--- src/rtl/stream_opcode_decoder_if.sv ---
// Handshake bundle for stream_opcode_decoder.
//   in_valid/in_ready/in_byte   : instruction byte stream from the fetch buffer
//   out_valid/out_ready         : decoded-record handshake toward control/execute
//   op_onehot/op_index/a_field/imm/illegal : decoded record fields
// master = stream producer / record consumer, slave = the decoder.
interface stream_opcode_decoder_if #(
  parameter int unsigned IMM_BYTES = 1
);
  logic                   in_valid;
  logic                   in_ready;
  logic [7:0]             in_byte;
  logic                   out_valid;
  logic                   out_ready;
  logic [22:0]            op_onehot;
  logic [4:0]             op_index;
  logic [3:0]             a_field;
  logic [8*IMM_BYTES-1:0] imm;
  logic                   illegal;

  modport master (
    output in_valid, in_byte, out_ready,
    input  in_ready, out_valid, op_onehot, op_index, a_field, imm, illegal
  );

  modport slave (
    input  in_valid, in_byte, out_ready,
    output in_ready, out_valid, op_onehot, op_index, a_field, imm, illegal
  );
endinterface

--- src/rtl/stream_opcode_decoder.sv ---
// Byte-stream instruction decoder. Accepts opcode bytes (plus trailing little-endian
// immediate bytes for majors selected by IMM_MASK), decodes the opcode into a 23-line
// one-hot control vector and emits one registered record per instruction.
// Ports:
//   clk    : clock, rising edge
//   reset  : asynchronous active-high reset
//   bus_io : slave side of stream_opcode_decoder_if (byte stream in, record out)
module stream_opcode_decoder #(
  parameter logic [15:0] IMM_MASK  = 16'h0000,
  parameter int unsigned IMM_BYTES = 1,
  parameter bit          STRICT    = 1'b0
) (
  input  logic                        clk,
  input  logic                        reset,
  stream_opcode_decoder_if.slave      bus_io
);

  localparam int unsigned CntW = (IMM_BYTES > 1) ? $clog2(IMM_BYTES) : 1;
  localparam logic [CntW-1:0] LastCnt = CntW'(IMM_BYTES - 1);

  typedef enum logic [1:0] {StOpc, StImm, StOut} state_e;

  state_e                 state_q, state_d;
  logic [CntW-1:0]        cnt_q, cnt_d;
  logic [4:0]             idx_q, idx_d;
  logic [22:0]            onehot_q, onehot_d;
  logic [3:0]             a_q, a_d;
  logic [8*IMM_BYTES-1:0] imm_q, imm_d;
  logic                   ill_q, ill_d;
  logic                   in_fire;
  logic                   load_opc;

  function automatic logic [4:0] decode_idx(input logic [7:0] b);
    logic [4:0] maj5;
    logic [4:0] r;
    maj5 = {1'b0, b[7:4]};
    if (b[7:4] == 4'd0)        r = 5'd0;
    else if (b[7:4] == 4'd1)   r = 5'd1 + {3'b000, b[1:0]};
    else if (b[7:4] <= 4'd11)  r = maj5 + 5'd3;
    else if (b[7:4] == 4'd12)  r = 5'd15 + {4'b0000, b[0]};
    else if (b[7:4] <= 4'd14)  r = maj5 + 5'd4;
    else                       r = 5'd19 + {3'b000, b[1:0]};
    return r;
  endfunction

  // Expanded majors only define some low bits; the rest must be zero in strict mode.
  function automatic logic decode_ill(input logic [7:0] b);
    logic r;
    r = 1'b0;
    if ((b[7:4] == 4'd1) || (b[7:4] == 4'd15)) r = (b[3:2] != 2'b00);
    else if (b[7:4] == 4'd12)                  r = (b[3:1] != 3'b000);
    return STRICT & r;
  endfunction

  // While a record is held, a byte may enter only in the cycle the record leaves.
  assign bus_io.in_ready = (state_q != StOut) | bus_io.out_ready;
  assign in_fire         = bus_io.in_valid & bus_io.in_ready;

  always_comb begin
    state_d  = state_q;
    cnt_d    = cnt_q;
    idx_d    = idx_q;
    onehot_d = onehot_q;
    a_d      = a_q;
    imm_d    = imm_q;
    ill_d    = ill_q;
    load_opc = 1'b0;

    unique case (state_q)
      StOpc: begin
        if (in_fire) load_opc = 1'b1;
      end
      StImm: begin
        if (in_fire) begin
          for (int unsigned k = 0; k < IMM_BYTES; k++) begin
            if (cnt_q == CntW'(k)) imm_d[8*k +: 8] = bus_io.in_byte;
          end
          if (cnt_q == LastCnt) state_d = StOut;
          else                  cnt_d   = cnt_q + CntW'(1);
        end
      end
      StOut: begin
        if (bus_io.out_ready) begin
          // Back-to-back: the next opcode is decoded in the same cycle the record leaves.
          if (bus_io.in_valid) load_opc = 1'b1;
          else                 state_d  = StOpc;
        end
      end
      default: state_d = StOpc;
    endcase

    if (load_opc) begin
      idx_d    = decode_idx(bus_io.in_byte);
      onehot_d = 23'd1 << idx_d;
      a_d      = bus_io.in_byte[3:0];
      imm_d    = '0;
      ill_d    = decode_ill(bus_io.in_byte);
      cnt_d    = '0;
      state_d  = IMM_MASK[bus_io.in_byte[7:4]] ? StImm : StOut;
    end
  end

  always_ff @(posedge clk or posedge reset) begin
    if (reset) begin
      state_q  <= StOpc;
      cnt_q    <= '0;
      idx_q    <= '0;
      onehot_q <= '0;
      a_q      <= '0;
      imm_q    <= '0;
      ill_q    <= 1'b0;
    end else begin
      state_q  <= state_d;
      cnt_q    <= cnt_d;
      idx_q    <= idx_d;
      onehot_q <= onehot_d;
      a_q      <= a_d;
      imm_q    <= imm_d;
      ill_q    <= ill_d;
    end
  end

  assign bus_io.out_valid = (state_q == StOut);
  assign bus_io.op_onehot = onehot_q;
  assign bus_io.op_index  = idx_q;
  assign bus_io.a_field   = a_q;
  assign bus_io.imm       = imm_q;
  assign bus_io.illegal   = ill_q;

endmodule

--- src/flat_wrapper.sv ---
// flat-port wrapper written by rule: the top's interface ports become plain ports
module stream_opcode_decoder_flat 
#(
  parameter logic [15:0] IMM_MASK  = 16'h0000,
  parameter int unsigned IMM_BYTES = 1,
  parameter bit          STRICT    = 1'b0
)
  (clk, reset, bus_io_in_valid, bus_io_in_byte, bus_io_out_ready, bus_io_in_ready, bus_io_out_valid, bus_io_op_onehot, bus_io_op_index, bus_io_a_field, bus_io_imm, bus_io_illegal);
  stream_opcode_decoder_if #(.IMM_BYTES(IMM_BYTES)) bus_io_i ();
  input  logic clk;
  input  logic reset;
  input wire logic [$bits(bus_io_i.in_valid)-1:0] bus_io_in_valid;
  input wire logic [$bits(bus_io_i.in_byte)-1:0] bus_io_in_byte;
  input wire logic [$bits(bus_io_i.out_ready)-1:0] bus_io_out_ready;
  output wire logic [$bits(bus_io_i.in_ready)-1:0] bus_io_in_ready;
  output wire logic [$bits(bus_io_i.out_valid)-1:0] bus_io_out_valid;
  output wire logic [$bits(bus_io_i.op_onehot)-1:0] bus_io_op_onehot;
  output wire logic [$bits(bus_io_i.op_index)-1:0] bus_io_op_index;
  output wire logic [$bits(bus_io_i.a_field)-1:0] bus_io_a_field;
  output wire logic [$bits(bus_io_i.imm)-1:0] bus_io_imm;
  output wire logic [$bits(bus_io_i.illegal)-1:0] bus_io_illegal;
  assign bus_io_i.in_valid = bus_io_in_valid;
  assign bus_io_i.in_byte = bus_io_in_byte;
  assign bus_io_i.out_ready = bus_io_out_ready;
  assign bus_io_in_ready = bus_io_i.in_ready;
  assign bus_io_out_valid = bus_io_i.out_valid;
  assign bus_io_op_onehot = bus_io_i.op_onehot;
  assign bus_io_op_index = bus_io_i.op_index;
  assign bus_io_a_field = bus_io_i.a_field;
  assign bus_io_imm = bus_io_i.imm;
  assign bus_io_illegal = bus_io_i.illegal;
  stream_opcode_decoder #(.IMM_MASK(IMM_MASK), .IMM_BYTES(IMM_BYTES), .STRICT(STRICT)) u_core (.clk(clk), .reset(reset), .bus_io(bus_io_i));
endmodule
--- config.mk ---
export PLATFORM = asap7
export DESIGN_NAME = stream_opcode_decoder_flat
export DESIGN_NICKNAME = d
export VERILOG_FILES = /design/src/rtl/stream_opcode_decoder_if.sv /design/src/rtl/stream_opcode_decoder.sv /design/src/flat_wrapper.sv
export SDC_FILE = /design/constraint.sdc
export NUM_CORES = 1
export LEC_CHECK = 0
export BUFFER_PORTS_ARGS = -buffer_cell BUFx4_ASAP7_75t_R
export CAP_MARGIN = 20
export CORE_MARGIN = 1
export CORE_UTILIZATION = 35
export CORNER = BC
export CTS_BUF_LIST = BUFx2_ASAP7_75t_R
export DETAILED_ROUTE_END_ITERATION = 16
export GPL_TIMING_DRIVEN = 0
export PLACE_DENSITY = 0.64
export SYNTH_ARGS = -nofsm -noshare
export SYNTH_HDL_FRONTEND = slang
export SYNTH_SLANG_ARGS = --single-unit
--- constraint.sdc ---
# times in ps, capacitances in fF
create_clock -name clk -period 250 [get_ports clk]
set_input_delay 0 -clock clk [delete_from_list [all_inputs] [get_ports clk]]
set_output_delay 0 -clock clk [all_outputs]
set_load 0.5 [all_outputs]
# Word-level counts from Yosys, hierarchy flattened
# Memories as Yosys holds them, arrays and structs flattened.
# Cells that the tools add are included.
[classes] n_shift=1 add_sub_neg=6 n_lt_le_gt_ge=3 bitwise_logic=2 mux=26 eq_ne=11 n_reduce_logical=7
[op_table] op="$mux 8" n=4
[op_table] op="$mux 5" n=6
[op_table] op="$shl 1x5->23 const A" n=1
[op_table] op="$mux 2" n=6
[op_table] op="$le 4x4->1 const B" n=2
[op_table] op="$mux 1" n=8
[op_table] op="$ne 3x2->1 const B" n=2
[op_table] op="$pmux 2 s3" n=1
[op_table] op="$add 4x1->5 const A" n=1
[op_table] op="$add 4x2->5 const B" n=1
[op_table] op="$add 4x3->5 const B" n=1
[op_table] op="$add 5x2->5 const A" n=1
[op_table] op="$lt 4x5->1 const B" n=1
[op_table] op="$reduce_and 5->1" n=1
[op_table] op="$eq 4x1->1 const B" n=1
[op_table] op="$eq 4x4->1 const B" n=1
[op_table] op="$logic_not 4->1" n=1
[op_table] op="$ne 2x2->1 const B" n=2
[op_table] op="$reduce_bool 2->1" n=2
[op_table] op="$add 1x2->3 const A" n=1
[op_table] op="$ne 3x1->1 const B" n=1
[op_table] op="$ne 3x3->1 const B" n=1
[op_table] op="$reduce_and 3->1" n=1
[op_table] op="$eq 2x1->1 const B" n=1
[op_table] op="8 further kinds" n=8
[totals] out_inout_bits=43 romBits=16 word_cells=63 register_bits=43 n_memories=1 input_bits=12
[memory_table] name="(name not given)" depth=16 word_bits=1 rd=1 rd_ports_with_merged_regs=0 wr=0 line="stream_opcode_decoder.sv:99" text="state_d = IMM_MASK[bus_io.in_byte[7:4]] ? StImm : StOut;"

# Logic depth before layout (Yosys ltp)
# Gate-level depths: netlist of run 1.
[depth] word_depth=8 depth_mapped=6 ltp_nobuf=5

# Worst setup path before layout of run 1
# No wires, ideal clock.
[synth_path] path_type="register to register" startpoint="register u_core.state_q[1]" endpoint="register u_core.onehot_q[2] (netlist: u_core.bus_io.op_onehot[2])" period_less_slack_ps=158.9 setup_time_ps=15.5 arrival_time_ps=143.4 path_stages_with_launch=7 slack_ps=91.1 path_buffers=3 required_time_ps=234.5 path_cell_list="DFFASRHQNx1 -> OR2x2 -> BUFx3 -> AND2x4 -> BUFx3 -> BUFx4f -> OAI22x1"
[synth_via] elab_chain_cells=5 word_cells_on_any_way=7
[synth_lines] item="start: declaration" line="stream_opcode_decoder.sv:23" text="state_e state_q, state_d;"
[synth_lines] item="start signal: assignment" line="stream_opcode_decoder.sv:105" text="state_q <= StOpc;"
[synth_lines] item="start signal: assignment" line="stream_opcode_decoder.sv:113" text="state_q <= state_d;"
[synth_lines] item="$ne 2x2->1" line="stream_opcode_decoder.sv:56" text="assign bus_io.in_ready = (state_q != StOut) | bus_io.out_ready;"
[synth_lines] item="$or 1x1->1" line="stream_opcode_decoder.sv:56"
[synth_lines] item="via bus_io_in_ready" line="flat_wrapper.sv:15" text="output wire logic [$bits(bus_io_i.in_ready)-1:0] bus_io_in_ready;"
[synth_lines] item="$and 1x1->1" line="stream_opcode_decoder.sv:57" text="assign in_fire = bus_io.in_valid & bus_io.in_ready;"
[synth_lines] item="$mux 1" line="stream_opcode_decoder.sv:71" text="if (in_fire) load_opc = 1'b1;"
[synth_lines] item="$pmux 1 s2" line="stream_opcode_decoder.sv:69" text="unique case (state_q)"
[synth_lines] item="end signal: assignment" line="stream_opcode_decoder.sv:116" text="onehot_q <= onehot_d;"
[synth_lines] item="end: declaration" line="stream_opcode_decoder.sv:26" text="logic [22:0] onehot_q, onehot_d;"
# The timed path passes the listed nets, and every way through them passes these cells.
# A chain may end at the register's enable or synchronous reset.

# Worst setup path in the final report of run 1
[layout_path] startpoint="register u_core.state_q[1]" endpoint="register u_core.onehot_q[0] (netlist: u_core.bus_io.op_onehot[0])"
[layout_via] elab_chain_cells=5 word_cells_on_any_way=7
[layout_lines] item="$ne 2x2->1" line="stream_opcode_decoder.sv:56"
[layout_lines] item="$or 1x1->1" line="stream_opcode_decoder.sv:56"
[layout_lines] item="$and 1x1->1" line="stream_opcode_decoder.sv:57"
[layout_lines] item="$mux 1" line="stream_opcode_decoder.sv:71"
[layout_lines] item="$pmux 1 s2 (*)" line="stream_opcode_decoder.sv:69"
# Every way passes the cells marked *; elsewhere a longest branch is shown, timed or not.

==> flow_metrics.env, run 1 <==
export IMPL_worst_ep_arrival_time_ps=206
export IMPL_setup_violations=0
export IMPL_routabilityCongestion=0.503
export IMPL_swShare=0.356
export IMPL_report_final_hold_viol_count=0
export IMPL_synth_largest_area_cell="DFFASRHQNx1"
export IMPL_synth_top_cell_area_share=0.488
export IMPL_reg2reg_to="u_core.bus_io.op_onehot[0]$_DFFE_PP0P_"
export IMPL_max_cap_violations=0
export IMPL_fin_ws_ps=70.4
export IMPL_ios=55
export IMPL_wl_per_cell_um=1.52
export IMPL_initial_core_util=0.354
export IMPL_pwr_share_seq=0.430
export IMPL_clock_sinks=41
export IMPL_r2r_cells=7
export IMPL_min_from="bus_io_in_byte[6]"
export IMPL_synthTopCellsByArea="DFFASRHQNx1 49%, OAI22x1 7.3%, INVx1 6.6%, AND2x2 3.8%, AO21x1 3.8%"
export IMPL_final_nets=351
export IMPL_first_pass_iters=2
export IMPL_cp_num_buf_inv=3
export IMPL_power_frac_comb=0.314
export IMPL_gr_total_overflow=0
export IMPL_drive_above_1_share=0.398
export IMPL_synth_cells=223
export IMPL_total_power_uw=427
export IMPL_postRouteWirelength_um=623
export IMPL_clkSlewWorstSetupHoldPaths_ps=26
export IMPL_root_buffer="BUFx2"
export IMPL_final_core_util=0.478
export IMPL_fmax_mhz=5570
export IMPL_drc=0
export IMPL_routed_via_density=5.70
export IMPL_cpPeakStageDelay_ps=46
export IMPL_fp_dieH_um=11.5
export IMPL_cpMostUsedCell="BUFx2"
export IMPL_intPower_uw=275
export IMPL_dp_slack_ps=81.2
export IMPL_insertion_delay_ps=39
export IMPL_path_delay_family="simple AND/OR/NAND/NOR gates"
export IMPL_grt_pass1_wl_mm=1.05
export IMPL_synth_cell_types=32
export IMPL_final_max_slew_viol_count=0
export IMPL_end_kind="flop"
export IMPL_first_global_vias=2302
export IMPL_yosysSeqAreaShare=0.488
export IMPL_cts_made_buffers=5
export IMPL_synth_area_per_cell_um2=0.143
export IMPL_worst_slew_pin_slew_ps=53.1
export IMPL_hold_depth=4
export IMPL_rsz0062_at_grt="no"
export IMPL_finalCriticalPeriod_ps=180
export IMPL_hold_end="u_core.bus_io.op_onehot[15]$_DFFE_PP0P_"
export IMPL_switching_power_uw=152
export IMPL_run_status="finished, final reports clean"
export IMPL_row_count=35
export IMPL_cp_required_ps=276
export IMPL_drtIter0Drc=74
export IMPL_cts_resized_gates=0
export IMPL_setup_worst_path_class="reg2reg"
export IMPL_cellPowerDensity_mw_per_mm2=9960
export IMPL_diodes=0
export IMPL_fillers=526
export IMPL_layout_common_cells="49 x BUFx4, 48 x INVx1, 41 x DFFASRHQNx1, 41 x TIEHIx1, 29 x BUFx2"
export IMPL_die_area_um2=133
export IMPL_pwr_share_clk=0.255
export IMPL_yosysWarnings=1
export IMPL_h_tree_depth=2
export IMPL_syn_area_um2=31.8
export IMPL_crit_chain="OR2x2 > BUFx3 > NAND2x1 > BUFx2 > OR4x1 > BUFx2 > OAI21x1"
export IMPL_grt_total_usage=0.0591
export IMPL_fin_tns_setup_ps=0
export IMPL_reg2reg_slack_ps=70
export IMPL_finClkSkew_ps=2.96
export IMPL_fin_crit_sh=0.718
export IMPL_die_w_um=11.5
export IMPL_r2r_start="u_core.state_q[1]$_DFFE_PP0P_"
export IMPL_num_vias=2332
export IMPL_relSlewSlack=0.834
export IMPL_leakage_uw=0.0212
export IMPL_hold_path_class="in2reg"
export IMPL_slowest_stage="DFFASRHQNx1"
export IMPL_area_growth_pct=34.8
export IMPL_grt_max_degree=20
export IMPL_clockBufferDepth=2
export IMPL_worstPathMaxFanout=10
export IMPL_postRouteAntennaNets=0
export IMPL_hold_slack_ps=1.86
export IMPL_cts_tree="done"
export IMPL_core_area_um2=89.8
export IMPL_critPathLaunchType="flop"
export IMPL_layout_commonest_cell="BUFx4"
export IMPL_ys_ff_latch=41
export IMPL_post_dp_hpwl_um=492
export IMPL_portBuffers=49
export IMPL_ir_drop_uv=2880
[worst min-delay path, delay by kind of cell]
kind / cells / cell delay [ps]
AOI/OAI and AO/OA: 1 / 12
and+or+nand+nor: 2 / 30
buffers and inverters: 1 / 12
[state kept, by name, indices dropped and copies added (netlist names)]
register / cells
u_core.bus_io.imm: 8
u_core.bus_io.op_index: 5
u_core.bus_io.a_field: 4
u_core.state_q: 1
u_core.bus_io.op_onehot: 23
[power by group through the flow]
stage	Sequential (uW)	Combinational [uW]	Clock, uW
final	184	134	109
after global routing	185	142	118
after CTS	184	135	111
after detailed placement	189	129	0
after global placement	189	126	0
after floorplan	188	86.4	0
[Yosys cell counts, drive strengths merged]
cell	instances
AND3	7
TIEHI	1
NAND2	8
OR4	4
DFFASRHQN	41
OAI22	16
OA21	8
OAI21	5
TIELO	1
OR2	7
AOI221	2
AND2	15
OA33	1
AOI21	2
AO32	2
MAJ	2
NOR2	5
NAND3	1
OA211	2
INV	50
BUF	18
AND4	5
AO221	2
AO21	16
AO22	2
[cells by family after synthesis]
family | Yosys count | synth area share
flops | 41 | 0.488
simple gates | 52 | 0.157
buf+inv | 68 | 0.125
other cells | 2 | 0.00275
fa+ha+maj | 2 | 0.00825
compound gates | 58 | 0.219
[metal layers]
| layer | part of all wire | global-route usage | wire length, um |
|---|---|---|---|
| M6 | 0 | 0 | 0 |
| M3 | 0.47 | 0.112 | 295 |
| M7 | 0 | 0 | 0 |
| M4 | 0.085 | 0.0170 | 53 |
| M2 | 0.39 | 0.138 | 246 |
| M5 | 0.045 | 0.0229 | 28 |
[worst max path at each step]
stage                                             start                                 endpoint  slack, ps  cells past startpoint
final                     u_core.state_q[1]$_DFFE_PP0P_   u_core.bus_io.op_onehot[0]$_DFFE_PP0P_         70                      7
after floorplan           u_core.state_q[1]$_DFFE_PP0P_   u_core.bus_io.op_onehot[2]$_DFFE_PP0P_         91                      6
after CTS                 u_core.state_q[1]$_DFFE_PP0P_   u_core.bus_io.op_onehot[0]$_DFFE_PP0P_         69                      7
after detailed placement  u_core.state_q[1]$_DFFE_PP0P_  u_core.bus_io.op_onehot[22]$_DFFE_PP0P_         81                      6
after global placement    u_core.state_q[1]$_DFFE_PP0P_  u_core.bus_io.op_onehot[22]$_DFFE_PP0P_         83                      6
after global routing      u_core.state_q[1]$_DFFE_PP0P_   u_core.bus_io.op_onehot[0]$_DFFE_PP0P_         62                      7
[timing repair]
action                    in CTS  in global routing
setup buffers                  0                  0
hold endpoints to repair      27                  0
hold buffers                  18                  0
[per-stage QoR]
| step | cells | area [um^2] |
|---|---|---|
| 3_3_place_gp | 382 | 40.6 |
| 4_1_cts | 409 | 42.9 |
| 6_report | 409 | 42.9 |
| 3_5_place_dp | 384 | 41.1 |
| 5_1_grt | 409 | 42.9 |
| 2_1_floorplan | 263 | 33.6 |
[layout make-up]
class	count	area [um^2]	area share
inverters	50	2.22	0.0517
tie cells	42	1.84	0.0428
well taps	70	2.04	0.0476
flip-flops and latches	41	15.5	0.362
clock buffers	5	0.365	0.00850
clock inverters	2	0.131	0.00306
repair buffers	69	6.78	0.158
plain buffers	18	1.75	0.0408
multi-input cells	112	12.2	0.285
(Power assumes the default switching activity.)
==> run 2: changes to the inputs <==
Settings changed: ABC_AREA set to 1, PLACE_DENSITY 0.64 to 0.66.
Clock period 250 ps to 145 ps, I/O delays scaled along.
==> flow_metrics.env, run 2 <==
export IMPL_run_status="complete, but fails checks"
export IMPL_violations="negative setup slack"
export IMPL_syn_area_um2=33.9
export IMPL_layout_commonest_cell="INVx1"
export IMPL_wl_per_cell_um=1.44
export IMPL_postRouteAntennaNets=0
export IMPL_fin_ws_ps=-0.291
export IMPL_yosysSeqAreaShare=0.458
export IMPL_synth_comb_area_leader="compound AO/OA/AOI/OAI gates"
export IMPL_cts_made_buffers=5
export IMPL_synth_cell_types=31
export IMPL_synth_compound_area_frac=0.210
export IMPL_setup_violations=1
export IMPL_synth_area_per_cell_um2=0.140
export IMPL_ios=55
export IMPL_worst_slew_pin_slew_ps=134
export IMPL_slowest_stage="DFFASRHQNx1"
export IMPL_critPathLaunchType="flop"
export IMPL_row_count=36
export IMPL_fp_dieH_um=11.8
export IMPL_post_dp_hpwl_um=500
export IMPL_grt_pass1_wl_mm=1.05
export IMPL_initial_core_util=0.357
export IMPL_fin_tns_setup_ps=-0.291
export IMPL_drtIter0Drc=79
export IMPL_m3_length_um=295
export IMPL_final_core_util=0.482
export IMPL_fmax_mhz=6880
export IMPL_num_vias=2314
export IMPL_final_nets=372
export IMPL_hold_slack_ps=2.04
export IMPL_m4WireLength_um=52
export IMPL_fin_crit_sh=1.00
export IMPL_synthTopCellsByArea="DFFASRHQNx1 46%, OAI21x1 9.6%, AO21x1 7.7%, INVx1 6.6%, NOR2x1 4.4%"
export IMPL_worstPathMaxFanout=11
export IMPL_routabilityCongestion=0.515
export IMPL_report_final_hold_viol_count=0
export IMPL_synth_top_cell_area_share=0.458
export IMPL_synth_common_cells="51 x INVx1, 41 x DFFASRHQNx1, 30 x AO21x1"
export IMPL_first_pass_iters=2
export IMPL_async_reset_ff_frac=1.00
export IMPL_cpPeakStageDelay_ps=46
export IMPL_setup_worst_path_class="reg2reg"
export IMPL_layout_common_cells="51 x INVx1, 49 x BUFx4, 41 x DFFASRHQNx1, 41 x TIEHIx1, 30 x AO21x1"
export IMPL_finalCriticalPeriod_ps=145
export IMPL_grt_max_degree=23
export IMPL_clkSlewWorstSetupHoldPaths_ps=31
export IMPL_cts_tree="done"
export IMPL_relSlewSlack=0.581
export IMPL_yosysMostFrequentCell="INVx1"
export IMPL_diodes=0
export IMPL_portBuffers=48
export IMPL_largest_reg_flops=23
export IMPL_leakage_uw=0.0229
export IMPL_synth_largest_area_cell="DFFASRHQNx1"
export IMPL_cp_required_ps=172
export IMPL_hold_path_class="in2reg"
export IMPL_finClkSkew_ps=2.50
export IMPL_clock_sinks=41
export IMPL_synth_fa_ha_area_frac=0
export IMPL_drc=0
export IMPL_postRouteWirelength_um=623
export IMPL_end_kind="flop"
export IMPL_synthXorXnorAreaFrac=0.00945
export IMPL_max_cap_violations=0
export IMPL_cellPowerDensity_mw_per_mm2=17800
export IMPL_ir_drop_uv=5170
export IMPL_yosys_area_share_simple=0.185
export IMPL_grt_total_usage=0.0578
export IMPL_synth_ff_type="DFFASRHQNx1"
export IMPL_clockBufferDepth=2
export IMPL_h_tree_depth=2
export IMPL_routed_via_density=5.34
export IMPL_root_buffer="BUFx2"
export IMPL_final_max_slew_viol_count=0
export IMPL_reg2reg_slack_ps=-0.3
export IMPL_gr_total_overflow=0
export IMPL_die_area_um2=140
export IMPL_crit_chain="INVx2 > NAND2x2 > AND2x4 > BUFx6f > BUFx12f > OAI22x1"
export IMPL_worst_ep_arrival_time_ps=172
export IMPL_rsz0062_at_grt="yes"
export IMPL_first_global_vias=2259
export IMPL_yosysWarnings=1
export IMPL_wl_m2_um=241
export IMPL_insertion_delay_ps=39
export IMPL_drive_above_1_share=0.332
export IMPL_ys_ff_latch=41
export IMPL_area_growth_pct=34.9
export IMPL_core_area_um2=95.0
export IMPL_die_w_um=11.8
export IMPL_synth_cells=242
==> run 2: cell type report <==
type | count | area (um^2)
Inverter | 59 | 2.95
Tap cell | 72 | 2.10
Tie cell | 42 | 1.84
Multi-Input combinational cell | 127 | 13.9
Sequential cell | 41 | 15.5
Buffer | 12 | 1.91
Timing Repair Buffer | 72 | 6.97
Clock buffer | 5 | 0.365
Clock inverter | 3 | 0.262
Fill cell | 548 | 49.2
==> run 2: cell families (layout without fill, tap and decap cells) <==
logic type | after synthesis | in the layout
buffers and inverters | 72 | 151
AOI/OAI and AO/OA | 68 | 68
and+or+nand+nor | 57 | 57
DFF | 41 | 41
other | 2 | 42
xor gates and xnor gates | 2 | 2
==> run 2: routing by layer <==
layer / part of all wire / GRT usage / up-vias
M4: 0.083 / 0.0227 / 35
M2: 0.39 / 0.130 / 1249
M5: 0.053 / 0.0229 / 0
M1: - / - / 936
M7: 0 / 0 / -
M3: 0.47 / 0.110 / 94
M6: 0 / 0 / 0
==> run 2: what timing repair did <==
action                                 4_1_cts  5_1_grt
gates resized for setup                      9        2
setup endpoints to repair                   33       27
hold buffers                                18        0
cloned                                       1        0
pin swaps                                    2        8
endpoints found under the hold margin       38        0
setup buffers                                4        0
==> run 2: through the flow <==
stage / instance area, um^2 / instances / setup slack (ps) / power (uW)
after detailed placement: 43.2 / 403 / -10.1 / 589
after CTS: 45.7 / 433 / -2.15 / 820
after global routing: 45.8 / 433 / -4.63 / 846
after floorplan: 36.0 / 282 / -2.49 / 509
after global placement: 43.0 / 402 / -10.8 / 584
final: 45.8 / 433 / -0.291 / 813
==> run 2: power by group <==
group          internal (uW)  total (uW)  switching, uW  leakage, uW
clock network           61.9         215            153     0.000413
registers                303         317           14.2      0.00428
logic                    135         282            147       0.0182
==> run 2: critical path, delay by kind of cell, from the launching register on <==
family,cells,cell delay [ps]
and+or+nand+nor,2,28
buffers and inverters,3,45
AOI/OAI and AO/OA,1,10
DFF,1,46
==> run 2: final timing paths <==
| kind | start | to | cells past startpoint |
|---|---|---|---|
| setup / recovery | u_core.state_q[1]$_DFFE_PP0P_ | u_core.bus_io.op_onehot[8]$_DFFE_PP0P_ | 6 |
| hold / removal | bus_io_in_byte[6] | u_core.bus_io.op_onehot[2]$_DFFE_PP0P_ | 5 |
| setup reg to reg | u_core.state_q[1]$_DFFE_PP0P_ | u_core.bus_io.op_onehot[8]$_DFFE_PP0P_ | 6 |
| hold reg to reg | u_core.bus_io.op_index[2]$_DFFE_PP0P_ | u_core.bus_io.op_index[2]$_DFFE_PP0P_ | 1 |
| max in group asynchronous | reset | u_core.bus_io.op_index[4]$_DFFE_PP0P_ | 4 |
| min in group asynchronous | reset | u_core.bus_io.op_onehot[13]$_DFFE_PP0P_ | 3 |
==> run 3: changes to the inputs <==
Settings changed: REMOVE_ABC_BUFFERS set to 1.
==> flow_metrics.env, run 3 (synthesized netlist as in run 2, its figures left out) <==
export IMPL_run_status="complete, but fails checks"
export IMPL_violations="negative setup slack"
export IMPL_cpPeakStageDelay_ps=46
export IMPL_dp_slack_ps=-92.1
export IMPL_insertion_delay_ps=39
export IMPL_die_w_um=11.8
export IMPL_total_power_uw=792
export IMPL_finClkSkew_ps=4.17
export IMPL_core_area_um2=95.0
export IMPL_m3_length_um=331
export IMPL_path_delay_family="simple AND/OR/NAND/NOR gates"
export IMPL_leakage_uw=0.0223
export IMPL_drc=0
export IMPL_cp_num_buf_inv=2
export IMPL_regArea_um2=15.5
export IMPL_hold_slack_ps=3.00
export IMPL_cp_required_ps=171
export IMPL_wl_m2_um=259
export IMPL_clock_sinks=41
export IMPL_first_pass_iters=3
export IMPL_initial_core_util=0.357
export IMPL_first_global_vias=2274
export IMPL_worst_ep_arrival_time_ps=172
export IMPL_ios=55
export IMPL_hold_path_class="in2reg"
export IMPL_h_tree_depth=2
export IMPL_clockBufferDepth=2
export IMPL_routed_via_density=5.47
export IMPL_fin_crit_sh=1.01
export IMPL_layout_commonest_cell="BUFx4"
export IMPL_final_core_util=0.475
export IMPL_fin_tns_setup_ps=-7.75
export IMPL_cellPowerDensity_mw_per_mm2=17600
export IMPL_end_kind="flop"
export IMPL_grt_max_degree=27
export IMPL_finalCriticalPeriod_ps=147
export IMPL_slowest_stage="DFFASRHQNx1"
export IMPL_max_cap_violations=0
export IMPL_ir_drop_uv=4950
export IMPL_postRouteWirelength_um=671
export IMPL_die_area_um2=140
export IMPL_report_final_hold_viol_count=0
export IMPL_largest_reg_flops=23
export IMPL_diodes=0
export IMPL_fp_dieH_um=11.8
export IMPL_final_nets=369
export IMPL_cts_made_buffers=5
export IMPL_worst_slew_pin_slew_ps=62.5
export IMPL_critPathLaunchType="flop"
export IMPL_drtIter0Drc=78
export IMPL_grt_total_usage=0.0608
export IMPL_drive_above_1_share=0.324
export IMPL_rsz0062_at_grt="yes"
export IMPL_multi_input_area_um2=14.1
export IMPL_num_vias=2353
export IMPL_portBuffers=53
export IMPL_relSlewSlack=0.805
export IMPL_fin_ws_ps=-1.84
export IMPL_clkSlewWorstSetupHoldPaths_ps=28
export IMPL_grt_pass1_wl_mm=1.08
export IMPL_crit_chain="INVx2 > NAND2x2 > AND2x6 > AND2x2 > INVx4 > OAI21x1"
export IMPL_worstPathMaxFanout=6
export IMPL_row_count=36
export IMPL_cts_tree="done"
export IMPL_fmax_mhz=6810
export IMPL_setup_violations=9
export IMPL_fillers=509
export IMPL_routabilityCongestion=0.505
export IMPL_wl_per_cell_um=1.56
export IMPL_postRouteAntennaNets=0
export IMPL_root_buffer="BUFx2"
export IMPL_m4WireLength_um=43
export IMPL_setup_worst_path_class="reg2reg"
export IMPL_gr_total_overflow=0
export IMPL_final_max_slew_viol_count=0
export IMPL_area_growth_pct=32.8
export IMPL_post_dp_hpwl_um=489
export IMPL_layout_common_cells="52 x BUFx4, 51 x INVx1, 41 x DFFASRHQNx1, 41 x TIEHIx1, 30 x AO21x1"
run 3: power by group:
part           switching [uW]  internal, uW
Clock                     139          60.2
Sequential               14.0           302
Combinational             148           128
Total                     301           491
run 3: path summary, 6_finish.rpt:
check                                                 startpoint                                       to  slack, ps  cells past startpoint
max reg2reg                        u_core.state_q[1]$_DFFE_PP0P_  u_core.bus_io.op_onehot[18]$_DFFE_PP0P_         -2                      6
min in group asynchronous                                  reset   u_core.bus_io.op_onehot[8]$_DFFE_PP0P_          7                      5
max                                u_core.state_q[1]$_DFFE_PP0P_  u_core.bus_io.op_onehot[18]$_DFFE_PP0P_         -2                      6
max in group asynchronous                                  reset         u_core.bus_io.imm[7]$_DFFE_PP0P_         66                      7
min reg2reg                u_core.bus_io.op_index[2]$_DFFE_PP0P_    u_core.bus_io.op_index[2]$_DFFE_PP0P_         39                      1
min                                            bus_io_in_byte[4]  u_core.bus_io.op_onehot[16]$_DFFE_PP0P_          3                      3
run 3: layout make-up:
type	instances	share of cell area
flip-flops and latches	41	0.345
multi-input cells	129	0.313
repair buffers	79	0.177
inverters	59	0.0657
well taps	72	0.0466
tie cells	42	0.0408
clock buffers	6	0.00970
clock inverters	2	0.00259
run 3: through the flow:
stage                     instances  cell area, um^2
after detailed placement        396             41.9
after global routing            430             45.1
final                           430             45.1
after CTS                       428             44.9
after global placement          394             41.5
after floorplan                 269             34.0
run 3: layer usage:
layer | global-route usage | part of all wire
M2 | 0.135 | 0.39
M3 | 0.122 | 0.49
M4 | 0.0154 | 0.064
M5 | 0.0262 | 0.055
M6 | 0 | 0
M7 | 0 | 0
run 3: timing repair:
item                                    4_1_cts  5_1_grt
gates resized for setup                      14        2
endpoints found under the hold margin        34        1
gates cloned                                  2        0
hold buffers                                 15        1
pin swaps                                     7        4
setup buffers                                 7        1
endpoints found under the setup margin       41       24
run 3: worst reg2reg max path, stage by stage (launching register included):
cell and delay [ps]:
DFFASRHQNx1 46, INVx2 10, NAND2x2 12, AND2x6 22, AND2x2 20, INVx4 11, OAI21x1 14
